--- src/rtl/wb_pkg.sv ---
// Shared encodings for the write-back stage: load-size codes, FSM states and
// the load alignment rule used by load_align.
package wb_pkg;

  localparam logic [1:0] LD_B = 2'd0;
  localparam logic [1:0] LD_H = 2'd1;
  localparam logic [1:0] LD_W = 2'd2;
  localparam logic [1:0] LD_D = 2'd3;

  typedef enum logic [1:0] {
    IDLE     = 2'd0,
    WAIT_MEM = 2'd1,
    WRITE    = 2'd2,
    DRAIN    = 2'd3
  } state_t;

  // A load must sit on its natural boundary; a dword never fits a 32-bit datapath.
  function automatic logic ld_misaligned(input logic [1:0] ldsize,
                                         input logic [2:0] off,
                                         input logic       narrow);
    case (ldsize)
      LD_H:    return off[0];
      LD_W:    return off[1:0] != 2'b00;
      LD_D:    return narrow || (off != 3'b000);
      default: return 1'b0;
    endcase
  endfunction

endpackage

--- src/rtl/load_align.sv ---
// Combinational load formatter: picks the addressed byte/half/word/dword out of
// a little-endian memory word and sign- or zero-extends it to the datapath width.
module load_align
  import wb_pkg::*;
#(
  parameter int DATA_W = 32,
  parameter int OFF_W  = 2
) (
  input  logic [DATA_W-1:0] raw,
  input  logic [OFF_W-1:0]  addr_lo,
  input  logic [1:0]        ldsize,
  input  logic              ldsign,
  output logic [DATA_W-1:0] data,
  output logic              err
);

  logic [DATA_W-1:0] shifted;
  logic [DATA_W-1:0] word_ext;
  logic [2:0]        off3;

  assign shifted = raw >> {addr_lo, 3'b000};
  assign off3    = 3'(addr_lo);

  // On a 32-bit datapath a word already fills the register, so ldsign has no effect.
  if (DATA_W == 64) begin : g_word64
    assign word_ext = {{32{ldsign & shifted[31]}}, shifted[31:0]};
  end else begin : g_word32
    assign word_ext = shifted;
  end

  always_comb begin
    data = raw;
    case (ldsize)
      LD_B:    data = {{(DATA_W-8){ldsign & shifted[7]}}, shifted[7:0]};
      LD_H:    data = {{(DATA_W-16){ldsign & shifted[15]}}, shifted[15:0]};
      LD_W:    data = word_ext;
      default: data = raw;
    endcase
  end

  assign err = ld_misaligned(ldsize, off3, DATA_W == 32);

endmodule

--- src/rtl/wb_pipe.sv ---
// Write-back stage: accepts one instruction from MEM, waits for load data when
// needed, and issues a single register-file write (or a load error) per instruction.
module wb_pipe
  import wb_pkg::*;
#(
  parameter int  DATA_W    = 32,
  parameter int  RA_W      = 5,
  parameter int  ZERO_LOCK = 1,
  localparam int OFF_W     = $clog2(DATA_W / 8)
) (
  input  logic              clk,
  input  logic              reset,
  input  logic              in_valid,
  output logic              in_ready,
  input  logic              in_memtoreg,
  input  logic              in_regwrite,
  input  logic [1:0]        in_ldsize,
  input  logic              in_ldsign,
  input  logic [OFF_W-1:0]  in_addr_lo,
  input  logic [DATA_W-1:0] in_aluout,
  input  logic [RA_W-1:0]   in_rd,
  input  logic              mem_rvalid,
  input  logic [DATA_W-1:0] mem_rdata,
  input  logic              flush,
  output logic              rf_we,
  output logic [RA_W-1:0]   rf_waddr,
  output logic [DATA_W-1:0] rf_wdata,
  output logic              ld_err,
  output logic              busy
);

  state_t state_q, state_d;

  logic              memtoreg_q;
  logic              regwrite_q;
  logic [1:0]        ldsize_q;
  logic              ldsign_q;
  logic [OFF_W-1:0]  addr_lo_q;
  logic [DATA_W-1:0] aluout_q;
  logic [RA_W-1:0]   rd_q;
  logic [DATA_W-1:0] rdata_q;
  logic [RA_W-1:0]   waddr_q;
  logic [DATA_W-1:0] wdata_q;

  logic              handshake;
  logic              in_write;
  logic              ld_fault;
  logic              align_err;
  logic [DATA_W-1:0] ld_data;
  logic [DATA_W-1:0] new_wdata;

  // Acceptance is only possible in IDLE or WRITE; flush and reset both veto it.
  assign in_ready  = !reset && !flush && (state_q == IDLE || state_q == WRITE);
  assign handshake = in_valid && in_ready;

  load_align #(
    .DATA_W (DATA_W),
    .OFF_W  (OFF_W)
  ) u_load_align (
    .raw     (rdata_q),
    .addr_lo (addr_lo_q),
    .ldsize  (ldsize_q),
    .ldsign  (ldsign_q),
    .data    (ld_data),
    .err     (align_err)
  );

  assign ld_fault  = memtoreg_q && align_err;
  assign new_wdata = memtoreg_q ? ld_data : aluout_q;
  assign in_write  = (state_q == WRITE) && !reset && !flush;

  assign ld_err   = in_write && ld_fault;
  assign rf_we    = in_write && regwrite_q && !ld_fault &&
                    ((ZERO_LOCK == 0) || (rd_q != '0));
  assign rf_waddr = rf_we ? rd_q : waddr_q;
  assign rf_wdata = rf_we ? new_wdata : wdata_q;
  assign busy     = !reset && (state_q != IDLE);

  always_comb begin
    state_d = state_q;
    case (state_q)
      IDLE: begin
        if (handshake) state_d = in_memtoreg ? WAIT_MEM : WRITE;
      end
      WAIT_MEM: begin
        // A flush that coincides with the data needs no drain; the data is simply dropped.
        if (flush)           state_d = mem_rvalid ? IDLE : DRAIN;
        else if (mem_rvalid) state_d = WRITE;
      end
      WRITE: begin
        if (handshake) state_d = in_memtoreg ? WAIT_MEM : WRITE;
        else           state_d = IDLE;
      end
      DRAIN: begin
        if (mem_rvalid) state_d = IDLE;
      end
      default: state_d = IDLE;
    endcase
  end

  always_ff @(posedge clk) begin
    if (reset) begin
      state_q    <= IDLE;
      memtoreg_q <= 1'b0;
      regwrite_q <= 1'b0;
      waddr_q    <= '0;
      wdata_q    <= '0;
    end else begin
      state_q <= state_d;
      if (handshake) begin
        memtoreg_q <= in_memtoreg;
        regwrite_q <= in_regwrite;
      end
      if (rf_we) begin
        waddr_q <= rd_q;
        wdata_q <= new_wdata;
      end
    end
  end

  // Datapath captures need no reset: they are only observed after a handshake.
  always_ff @(posedge clk) begin
    if (handshake) begin
      ldsize_q  <= in_ldsize;
      ldsign_q  <= in_ldsign;
      addr_lo_q <= in_addr_lo;
      aluout_q  <= in_aluout;
      rd_q      <= in_rd;
    end
    if (!reset && state_q == WAIT_MEM && mem_rvalid && !flush) begin
      rdata_q <= mem_rdata;
    end
  end

endmodule

--- config.mk ---
export PLATFORM = ihp-sg13g2
export DESIGN_NAME = wb_pipe
export DESIGN_NICKNAME = d
export VERILOG_FILES = /design/src/rtl/wb_pkg.sv /design/src/rtl/load_align.sv /design/src/rtl/wb_pipe.sv
export SDC_FILE = /design/constraint.sdc
export NUM_CORES = 1
export LEC_CHECK = 0
export BUFFER_PORTS_ARGS = -buffer_cell sg13g2_buf_2
export CORE_MARGIN = 25
export CORE_UTILIZATION = 62
export CTS_BUF_LIST = sg13g2_buf_2
export CTS_CLUSTER_SIZE = 7
export DETAILED_ROUTE_END_ITERATION = 10
export GPL_ROUTABILITY_DRIVEN = 0
export PLACE_DENSITY = 0.86
export SLEW_MARGIN = 15
export SYNTH_ARGS = -nofsm -noshare
export SYNTH_HDL_FRONTEND = slang
export SYNTH_SLANG_ARGS = --single-unit
--- constraint.sdc ---
create_clock -name clk -period 2.9 [get_ports clk]
set_clock_uncertainty 0.1 [all_clocks]
set_input_delay 0.145 -clock clk [delete_from_list [all_inputs] [get_ports clk]]
set_output_delay 0.145 -clock clk [all_outputs]
set_load 0.005 [all_outputs]
# --- Word-level counts from Yosys, hierarchy flattened ---
# Cells that the tools add are included.
op_classes:
  n_eq_ne: 9
  shift: 1
  n_mux: 13
  n_bitwise: 2
  reduce_logical: 24
op_table:
  columns: ["op", "count"]
  rows:
  - ["32-bit one-hot mux with 3 select lines", 1]
  - ["32-bit two-way mux", 2]
  - ["32-bit by 5-bit right shift with 32-bit output", 1]
  - ["1-bit logical AND", 14]
  - ["2-bit two-way mux", 7]
  - ["2-bit == test (second input constant)", 4]
  - ["2-bit one-hot mux with 4 select lines", 1]
  - ["5-bit two-way mux", 1]
  - ["5-bit nonzero test", 1]
  - ["2-bit by 1-bit == test with 1-bit output (second input constant)", 2]
  - ["2-bit zero test", 2]
  - ["2-bit inequality test (second input constant)", 2]
  - ["2-bit nonzero test", 2]
  - ["1-bit zero test", 3]
  - ["3-bit inequality test (second input constant)", 1]
  - ["1-bit one-hot mux with 3 select lines", 1]
  - ["3-bit AND reduction", 1]
  - ["1-bit AND", 2]
  - ["1-bit logical OR", 1]
totals:
  regBits: 115
  in_bits: 81
  elab_cells: 60

# --- Logic depth before layout (Yosys ltp) ---
# Gate-level depths: netlist (run 1).
logic_depth:
  depth_word: 7
  depth_mapped: 10
  depth_no_buf: 6

# --- Modules after synthesis ---
# From an unflattened synthesis (run 1), not the netlist that was laid out.
unflattened:
  cells_unflattened: 564
  hier_area_um2: 11617.4
modules_own_cells:
  columns: ["module", "instances", "cells_each", "area_per_inst_um2", "seq_area_each_um2"]
  rows:
  - ["wb_pipe", 1, 397, 9814.1, 5633.7]
  - ["load_align", 1, 167, 1803.4, 0.0]

# --- Least setup slack after synthesis (run 1) ---
# No wires, ideal clock.
synth_timing:
  kind: "register to register"
  startpoint: "reg state_q[0]"
  endpoint: "reg waddr_q[0]"
  setup_time_ps: 124
  arrival_ps: 1097
  t_required_ps: 2676
  setup_slack_ps: 1579
  stages_incl_launch_ff: 9
  n_path_buf: 3
  synth_period_minus_slack_ps: 1321
  path_cell_list: "dfrbpq_1 > nor3_2 > nand3_1 > buf_4 > or3_1 > buf_4 > buf_8 > mux2_1 > nor2b_1"
synth_between:
  elab_chain_cells: 7
synth_rtl:
  columns: ["element", "line_no", "text"]
  rows:
  - ["start, declared", "wb_pipe.sv:32", "state_t state_q, state_d;"]
  - ["start signal, assigned", "wb_pipe.sv:109", "state_q <= state_d;"]
  - ["2-bit == test", "wb_pipe.sv:70", "assign in_write = (state_q == WRITE) && !reset && !flush;"]
  - ["1-bit logical AND (2 in series)", "wb_pipe.sv:70", null]
  - ["1-bit logical AND (3 in series)", "wb_pipe.sv:73", "assign rf_we = in_write && regwrite_q && !ld_fault &&"]
  - ["5-bit two-way mux", null, null]
  - ["named net rf_waddr[0]", "wb_pipe.sv:26", "output logic [RA_W-1:0] rf_waddr,"]
  - ["end signal, assigned", "wb_pipe.sv:115", "waddr_q <= rd_q;"]
  - ["end, declared", "wb_pipe.sv:42", "logic [RA_W-1:0] waddr_q;"]
# The timed path passes the listed nets, and every way through them passes these cells.
# A chain may end at the register's enable or synchronous reset.

# --- Final worst setup path (run 1) ---
layout_timing:
  startpoint: "reg ldsize_q[1]"
  endpoint: "out rf_waddr[0]"
layout_between:
  elab_chain_cells: 7
  word_cells_on_any_way: 9
layout_rtl:
  columns: ["element", "line_no", "text"]
  rows:
  - ["start, declared", "wb_pipe.sv:36", "logic [1:0] ldsize_q;"]
  - ["start signal, assigned", "wb_pipe.sv:124", "ldsize_q <= in_ldsize;"]
  - ["2-bit == test or 2-bit by 1-bit == test with 1-bit output (tied branches)", "wb_pkg.sv:21", "case (ldsize)"]
  - ["1-bit one-hot mux with 3 select lines *", "wb_pkg.sv:21", null]
  - ["1-bit logical AND *", "wb_pipe.sv:68", "assign ld_fault = memtoreg_q && align_err;"]
  - ["1-bit zero test *", "wb_pipe.sv:73", null]
  - ["1-bit logical AND * (2 in series)", "wb_pipe.sv:73", null]
  - ["5-bit two-way mux *", null, null]
  - ["end, declared", "wb_pipe.sv:26", null]
# Mark *: on every way between the ends. The rest lies on a longest branch, timed or not.

==> flow_metrics.tcl, run 1 <==
set metrics [dict create \
    rows 35 \
    multi_input_area_mm2 0.004883 \
    syn_area_mm2 0.01114 \
    dp.cells 880 \
    dr.first_iter.drc_count 428 \
    drv_slew 0 \
    htreeDepth 5 \
    seqCellArea_mm2 0.005634 \
    metal3_usage_pct 15.89 \
    initial_core_util_pct 63.09 \
    post_drt_via_cell_ratio 5.972 \
    synth_cell_type_count 34 \
    dp_hpwl_mm 20.52 \
    min_path_type "input pin to flip-flop" \
    r2r_setup_slack_ps 740 \
    core_mm2 0.01765 \
    cts_buffer_depth 3 \
    total_power_mw 3.819 \
    drc 0 \
    tritoncts "built" \
    die_area_mm2 0.03387 \
    period_needed_ps 2605 \
    portBuffers 121 \
    grt_use_metal4_pct 0.7177 \
    ant_nets 0 \
    metal2_usage_pct 30.58 \
    nNetsFinal 1098 \
    cp.required_ps 2650 \
    rsz0062_at_grt "no" \
    grt_max_degree 17 \
    pwr_density_cell_mw_per_mm2 256.3 \
    nWellTaps 0 \
    io_pins 122 \
    cts_buffers 49 \
    vias 6139 \
    leakage_nw 295.4 \
    clk_latency_ps 420 \
    die_w_um 184.0 \
    grt_busiest_layer "Metal2" \
    setup_violations 0 \
    clkTransAtPathRegs_ps 70 \
    clockRootBuffer "buf_2" \
    tightest_slew_ps 637.4 \
    syn_to_final_growth_pct 33.77 \
    dr.pass1.iters 4 \
    cp-end-kind "primary output" \
    die_h_um 184.0 \
    antenna_found_initial 0 \
    clkPwrFrac_pct 21.1 \
    max_cap_viol_count 0 \
    fillers 598 \
    drive_gt1_share_pct 17.02 \
    finalHoldViolCount 0 \
    grt_pass1_vias 6137 \
    critPathKind "flip-flop to primary output" \
    critPathLaunchType "flip-flop" \
    p_switching_mw 0.8548 \
    yosysWarningCount 1 \
    routed_wirelength_mm 28.51 \
    switching_share_pct 22.38 \
    syn_avg_cell_area_um2 17.40 \
    run_status "finished, violations left" \
    violations "max-fanout violations" \
    stdcell_area_mm2 0.01490 \
    internal_power_mw 2.964 \
    ir_drop_uv 5392 \
    syn_inst 640 \
    power_frac_seq_pct 63.7 \
    worstPathArrival_ps 2360 \
    instances_no_fill 1028 \
    cts.sinks 115 \
    diodes 0 \
    seq_area_frac_synth_pct 50.58 \
    ctsResizeCount 0 \
    wl_per_cell_um 27.73 \
    grt_pass1_wl_mm 43.29 \
    postCtsSetupBuffers 0 \
    track_usage_pct 11.36 \
    min_period_over_period_pct 89.81 \
    combPwrFrac_pct 15.2 \
    maxSlewHeadroom_pct 74.58 \
    placed_area_mm2 0.01298 \
    grt_overflow_total 0 \
    fmax_mhz 383.9 \
    critPathMaxFanout 8 \
    ys_ff_latch 115 \
    drv_fanout 1 \
    fin_tns_setup_ps 0 \
]
## registers in the layout, indices dropped and copies added, names as in the netlist
register,flops
addr_lo_q,2
aluout_q,32
ldsign_q,1
ldsize_q,2
memtoreg_q,1
rd_q,5
rdata_q,32
regwrite_q,1
state_q,2
waddr_q,5
wdata_q,32
## repair_timing
action                                 in CTS  in global routing
endpoints found under the hold margin      88                  0
hold buffers                               86                  0
setup endpoints to repair                   0                  0
## layer usage
layer	up-vias	wire, um
Metal1	2995	-
Metal2	2796	14880
Metal3	344	11260
Metal4	4	2352
Metal5	-	10
## cells by family (layout without fill, tap and decap cells)
group | count (synthesis) | after routing | share of synthesized area [%]
AOI/OAI and AO/OA | 131 | 131 | 11.78
xor gates and xnor gates | 1 | 1 | 0.1303
DFF | 115 | 115 | 50.58
buffers and inverters | 71 | 345 | 5.522
and+or+nand+nor | 248 | 248 | 19.86
other | 1 | 115 | 0.06516
muxes | 73 | 73 | 12.07
## Yosys cell counts (all sizes together)
cell type | number | share of area (%)
nor3 | 15 | 1.3
nor4 | 33 | 3.3
mux4 | 1 | 0.34
nand3b | 7 | 0.80
a21oi | 43 | 3.5
xnor2 | 1 | 0.13
a221oi | 20 | 2.6
mux2 | 72 | 12
dfrbpq | 115 | 51
and2 | 11 | 0.90
tiehi | 1 | 0.065
and3 | 2 | 0.23
or2 | 6 | 0.49
nand2 | 76 | 5.0
o21ai | 61 | 5.0
nor2b | 23 | 1.9
a21o | 1 | 0.11
and4 | 5 | 0.65
inv | 14 | 0.73
a22oi | 6 | 0.58
nand2b | 8 | 0.65
nand3 | 6 | 0.49
buf | 57 | 4.8
or4 | 1 | 0.13
nor2 | 46 | 3.0
or3 | 9 | 1.0
## layout make-up
cell class / instances / area share, %
flip-flops and latches: 115 / 37.81
clock buffers: 49 / 2.983
inverters: 14 / 0.5480
multi-input cells: 453 / 32.77
repair buffers: 269 / 19.81
clock inverters: 13 / 0.4749
tie cells: 115 / 5.602
## worst paths after layout
kind	from	endpoint	cells past startpoint
worst max-delay path	ldsize_q[1]$_DFFE_PP_	rf_waddr[0]	9
worst min-delay path	flush	rdata_q[30]$_DFFE_PP_	3
worst min register to register	wdata_q[0]$_SDFF_PP0_	wdata_q[0]$_SDFF_PP0_	2
worst max register to register	state_q[0]$_SDFFE_PP0P_	state_q[1]$_SDFFE_PP0P_	8
## cell usage in the layout (no fill, tap or decap), drive strengths merged
| master | count |
|---|---|
| buf | 232 |
| dfrbpq | 115 |
| tiehi | 115 |
| dlygate4sd3 | 86 |
| nand2 | 76 |
| mux2 | 72 |
| o21ai | 61 |
| nor2 | 46 |
| a21oi | 43 |
| nor4 | 33 |
| inv | 27 |
| nor2b | 23 |
| a221oi | 20 |
| nor3 | 15 |
| and2 | 11 |
| or3 | 9 |
| nand2b | 8 |
| nand3b | 7 |
| nand3 | 6 |
| a22oi | 6 |
| or2 | 6 |
| and4 | 5 |
| and3 | 2 |
| a21o | 1 |
| mux4 | 1 |
| or4 | 1 |
| xnor2 | 1 |
## worst max-delay path: stages (launching register included)
cell and delay (ps):
dfrbpq_1 250, buf_1 190, o21ai_1 90, a21oi_1 240
or3_1 210, buf_1 190, buf_1 200, buf_1 250
mux2_1 230, buf_2 100
## power by group through the flow
stage / clock network [mW] / registers, mW / logic, mW
after floorplan: 0 / 2.41 / 0.381
after detailed placement: 0 / 2.46 / 0.487
final: 0.805 / 2.43 / 0.581
after global placement: 0 / 2.46 / 0.466
after global routing: 0.885 / 2.44 / 0.629
after CTS: 0.787 / 2.43 / 0.559
## through the flow
stage          setup WS, ps  hold slack, ps  utilization, %
2_1_floorplan          1579           140.6               -
3_3_place_gp          898.1           187.2           73.53
3_5_place_dp          808.6           192.3           73.53
4_1_cts               335.7           22.58           84.40
5_1_grt               86.75           12.50           84.40
6_report              295.5           56.00           84.40
No activity file was read; power rests on OpenSTA's default activity.
==> inputs of run 2 (changes only) <==
--- a/config.mk
+++ b/config.mk
@@ -6,13 +6,15 @@
 export NUM_CORES = 1
 export LEC_CHECK = 0
 export BUFFER_PORTS_ARGS = -buffer_cell sg13g2_buf_2
+export CELL_PAD_IN_SITES_DETAIL_PLACEMENT = 1
+export CELL_PAD_IN_SITES_GLOBAL_PLACEMENT = 2
 export CORE_MARGIN = 25
-export CORE_UTILIZATION = 62
+export CORE_UTILIZATION = 41
 export CTS_BUF_LIST = sg13g2_buf_2
 export CTS_CLUSTER_SIZE = 7
 export DETAILED_ROUTE_END_ITERATION = 10
 export GPL_ROUTABILITY_DRIVEN = 0
-export PLACE_DENSITY = 0.86
+export PLACE_DENSITY = 0.85
 export SLEW_MARGIN = 15
 export SYNTH_ARGS = -nofsm -noshare
 export SYNTH_HDL_FRONTEND = slang
==> run 2 against run 1 <==
  * The flow still finishes with violations (max-fanout violations)
  * Critical path depth is 1 higher
  * Highest routed layer is now Metal4
  * Sequential power hardly changed
  * Critical path type unchanged
  * Core utilization is 29 points lower
  * Wire length is 4.3% higher
  * Sequential share of layout area is 0.12 points higher
  * Final area is 0.33% lower
  * Clock-buffer cell count stayed put
  * Worst setup slack better by 140 ps
==> flow_metrics.tcl, run 2 (synthesis gave the netlist of run 1 again) <==
set metrics [dict create \
    run_status "finished, violations left" \
    violations "max-fanout violations" \
    dr.first_iter.drc_count 259 \
    antenna_found_initial 0 \
    drv_slew 0 \
    grt_pass1_wl_mm 44.93 \
    layout_commonest_cell "buf_2" \
    tritoncts "built" \
    grt_pass1_vias 6286 \
    cts_buffer_depth 3 \
    clockRootBuffer "buf_2" \
    max_cap_viol_count 0 \
    vias 5720 \
    cp-end-kind "primary output" \
    ant_nets 0 \
    wl_metal2_mm 16.13 \
    cts_buffers 49 \
    leakage_nw 726.2 \
    initial_core_util_pct 41.74 \
    total_power_mw 3.790 \
    fin_tns_setup_ps 0 \
    finalHoldViolCount 0 \
    critPathTopFamily "buffers and inverters" \
    rsz0062_at_grt "no" \
    setup_violations 0 \
    pwr_density_cell_mw_per_mm2 255.2 \
    grt_max_degree 17 \
    maxSlewHeadroom_pct 83.02 \
    slowest_delay_ps 250 \
    drc 0 \
    core_mm2 0.02668 \
    rows 43 \
    syn_to_final_growth_pct 33.33 \
    htreeDepth 5 \
    die_h_um 214.8 \
    wl_per_cell_um 29.01 \
    clk_latency_ps 440 \
    dp_hpwl_mm 22.85 \
    ctsResizeCount 0 \
    clkTransAtPathRegs_ps 60 \
    routed_wirelength_mm 29.74 \
    min_path_type "input pin to flip-flop" \
    nNetsFinal 1095 \
    r2r_setup_slack_ps 510 \
    holdBufCountCts 83 \
    critPathKind "flip-flop to primary output" \
    crit_top_cell "buf_1" \
    ir_drop_uv 6151 \
    critPathLaunchType "flip-flop" \
    wl_metal3_mm 12.48 \
    final_cell_mix "170 x buf_2, 115 x dfrbpq_1, 115 x tiehi" \
    drv_fanout 1 \
    io_pins 122 \
    critPathMaxFanout 8 \
    cp.required_ps 2650 \
    grt_overflow_total 0 \
    worstPathArrival_ps 2220 \
    die_w_um 214.8 \
    min_period_over_period_pct 85.02 \
    slowest_stage "dfrbpq_1" \
    tightest_slew_ps 425.8 \
    drive_gt1_share_pct 17.07 \
    post_drt_via_cell_ratio 5.580 \
    nWellTaps 0 \
    period_needed_ps 2466 \
    dr.pass1.iters 4 \
    path_cells "buf_1, buf_1, mux2_1, nor3_1, nor4_2, buf_1, buf_1, o21ai_1, nand2_1, buf_2" \
    cts.sinks 115 \
    cp_num_buf_inv 5 \
    die_area_mm2 0.04615 \
    portBuffers 121 \
    fmax_mhz 405.6 \
    postCtsSetupBuffers 0 \
    diodes 0 \
    reg.largest.list "aluout_q x32, rdata_q x32, wdata_q x32" \
    wl_metal4_mm 1.128 \
    track_usage_pct 8.670 \
]
-- run 2: layout make-up --
class                           instances  area (um2)
Clock buffer                           49       444.5
Clock inverter                         13       70.76
Fill cell                            1816       11830
Inverter                               14       81.65
Multi-Input combinational cell        453        4883
Sequential cell                       115        5634
Tie cell                              115       834.6
Timing Repair Buffer                  266        2903
-- run 2: metrics by stage --
step	hold WS (ps)	instances	util, %	setup WS, ps	cell area, um2
5_1_grt	53.06	1025	55.66	146.0	14850
6_report	91.62	1025	55.66	434.3	14850
3_5_place_dp	191.9	880	48.65	937.3	12980
4_1_cts	61.90	1025	55.66	441.0	14850
3_3_place_gp	184.8	880	48.65	1010	12980
2_1_floorplan	140.6	754	-	1579	11970
-- run 2: path summary, 6_finish.rpt --
kind	to	from	cells past startpoint
worst max register to register	state_q[1]$_SDFFE_PP0P_	state_q[0]$_SDFFE_PP0P_	9
worst min register to register	wdata_q[6]$_SDFF_PP0_	wdata_q[6]$_SDFF_PP0_	2
worst min-delay path	rdata_q[26]$_DFFE_PP_	flush	5
worst max-delay path	rf_wdata[19]	addr_lo_q[0]$_DFFE_PP_	10
-- run 2: where the power goes --
group	switching (mW)	internal, mW	total (mW)
Clock	0.431	0.344	0.776
Combinational	0.289	0.287	0.576
Sequential	0.104	2.33	2.44
Total	0.823	2.97	3.79
-- run 2: per-layer routing --
metal	track usage, %	part of all wire, %	up-vias
Metal5	0	0	-
Metal4	0.3077	3.8	0
Metal3	13.09	42	103
Metal2	22.29	54	2625
Metal1	-	-	2992
-- run 2: worst reg2reg max path, stage delays in order, from the launching register on --
cell	delay, ps
dfrbpq_1	240
nor3_2	220
nand2_1	300
buf_1	230
buf_1	200
nor2_1	90
a21oi_1	40
dlygate4sd3_1	390
nor3_1	100
dlygate4sd3_1	380
==> inputs of run 3 (changes only) <==
==> constraint.sdc (replaced) <==
create_clock -name clk -period 2.9 [get_ports clk]
set_clock_uncertainty 0.1 [all_clocks]
set_input_delay 0.435 -clock clk [delete_from_list [all_inputs] [get_ports clk]]
set_output_delay 0.435 -clock clk [all_outputs]
set_load 0.005 [all_outputs]
==> run 3 against run 2 <==
  * Flip-flop and latch count unchanged
  * Via count down 4.9%
  * Register-to-register slack better by 530 ps
  * Worst hold slack worse by 18 ps
  * The flow still finishes with violations (max-fanout violations)
  * Clock-buffer cell count unchanged
  * Sequential power about the same
  * Critical path depth down 2
  * Fmax down 6.7%
==> flow_metrics.tcl, run 3 (synthesis gave the netlist of run 1 again) <==
set metrics [dict create \
    run_status "finished, violations left" \
    violations "max-fanout violations" \
    wl_metal3_mm 12.25 \
    wl_metal2_mm 15.15 \
    portBuffers 121 \
    finalHoldViolCount 0 \
    maxSlewHeadroom_pct 82.34 \
    setup_violations 0 \
    drive_gt1_share_pct 19.31 \
    min_path_type "input pin to flip-flop" \
    tightest_slew_ps 442.8 \
    wl_metal4_um 958 \
    cp.required_ps 2370 \
    critPathMaxFanout 8 \
    place_ws_ps 424.7 \
    seqCellArea_mm2 0.005634 \
    grt_pass1_wl_mm 42.13 \
    tritoncts "built" \
    layout_commonest_cell "buf_2" \
    dp_hpwl_mm 22.76 \
    clockRootBuffer "buf_2" \
    nNetsFinal 1023 \
    min_period_over_period_pct 91.13 \
    wl_per_cell_um 29.76 \
    nWellTaps 0 \
    reg.largest.list "aluout_q x32, rdata_q x32, wdata_q x32" \
    syn_to_final_growth_pct 22.81 \
    clk_latency_ps 450 \
    cts_buffer_depth 3 \
    critPathKind "flip-flop to primary output" \
    drv_fanout 1 \
    grt_overflow_total 0 \
    vias 5442 \
    dp.cells 881 \
    antenna_found_initial 0 \
    diodes 0 \
    fin_tns_setup_ps 0 \
    core_mm2 0.02668 \
    leakage_nw 786.6 \
    rows 43 \
    cp-end-kind "primary output" \
    multi_input_area_mm2 0.004904 \
    stdcell_area_mm2 0.01368 \
    drc 0 \
    die_h_um 214.8 \
    grt_pass1_vias 5895 \
    grt_max_degree 17 \
    htreeDepth 5 \
    die_w_um 214.8 \
    critPathLaunchType "flip-flop" \
    ant_nets 0 \
    final_cell_mix "175 x buf_2, 115 x dfrbpq_1, 115 x tiehi" \
    period_needed_ps 2643 \
    max_cap_viol_count 0 \
    initial_core_util_pct 41.74 \
    fillers 1863 \
    worstPathArrival_ps 2110 \
    die_area_mm2 0.04615 \
    post_drt_via_cell_ratio 5.710 \
    pwr_density_cell_mw_per_mm2 274.2 \
    utilization_pct 51.26 \
    fmax_mhz 378.4 \
    ir_drop_uv 2743 \
    instances_no_fill 953 \
    io_pins 122 \
    postLayoutSetupSlackWorst_ps 257.1 \
    dr.pass1.iters 4 \
    clkTransAtPathRegs_ps 50 \
    cts.sinks 115 \
    drv_slew 0 \
    dr.first_iter.drc_count 231 \
    routed_wirelength_mm 28.36 \
    cts_buffers 49 \
    track_usage_pct 8.231 \
    rsz0062_at_grt "no" \
    placed_area_mm2 0.01299 \
]
==> run 3: area by class of cell <==
type,count,share of cell area [%]
Clock buffer,49,3.250
Clock inverter,13,0.5173
Inverter,14,0.5969
Multi-Input combinational cell,453,35.85
Sequential cell,115,41.19
Tie cell,115,6.102
Timing Repair Buffer,194,12.49
==> run 3: worst max-delay path, cell delays in order, from the launching register on <==
cell and delay [ps]:
dfrbpq_1 220, nor3_2 190, nand3_1 310, or3_2 320, buf_1 130, buf_1 150, or3_1 190, nand2_1 60
buf_2 80
==> run 3: what timing repair did <==
| action | 4_1_cts | 5_1_grt |
|---|---|---|
| endpoints found under the hold margin | 0 | 8 |
| endpoints found under the setup margin | 0 | 30 |
| setup buffers | 0 | 2 |
| hold buffers | 0 | 8 |
| resized for setup | 0 | 7 |
==> run 3: final timing paths <==
| kind | from | end | slack [ps] | cells after the start |
|---|---|---|---|---|
| worst min register to register | wdata_q[25]$_SDFF_PP0_ | wdata_q[25]$_SDFF_PP0_ | 210 | 2 |
| worst max register to register | state_q[0]$_SDFFE_PP0P_ | wdata_q[3]$_SDFF_PP0_ | 1040 | 7 |
| worst min-delay path | mem_rdata[25] | rdata_q[25]$_DFFE_PP_ | 70 | 3 |
| worst max-delay path | state_q[0]$_SDFFE_PP0P_ | rf_wdata[2] | 260 | 8 |
==> run 3: stage by stage <==
step | total power, mW | hold WS [ps]
2_1_floorplan | 2.793 | 176.3
3_3_place_gp | 2.948 | 188.5
3_5_place_dp | 2.967 | 196.4
4_1_cts | 3.744 | 29.55
5_1_grt | 3.917 | 0.4858
6_report | 3.751 | 73.37
==> run 3: power breakdown <==
part / switching (mW) / internal [mW]
registers: 0.101 / 2.33
clock network: 0.447 / 0.345
logic: 0.283 / 0.241
total: 0.831 / 2.92
==> run 3: metal layers <==
metal / track usage (%) / share of wire, % / vias up
Metal5: 0 / 0 / -
Metal4: 0.1731 / 3.4 / 0
Metal3: 12.76 / 43 / 100
Metal2: 20.86 / 53 / 2497
Metal1: - / - / 2845
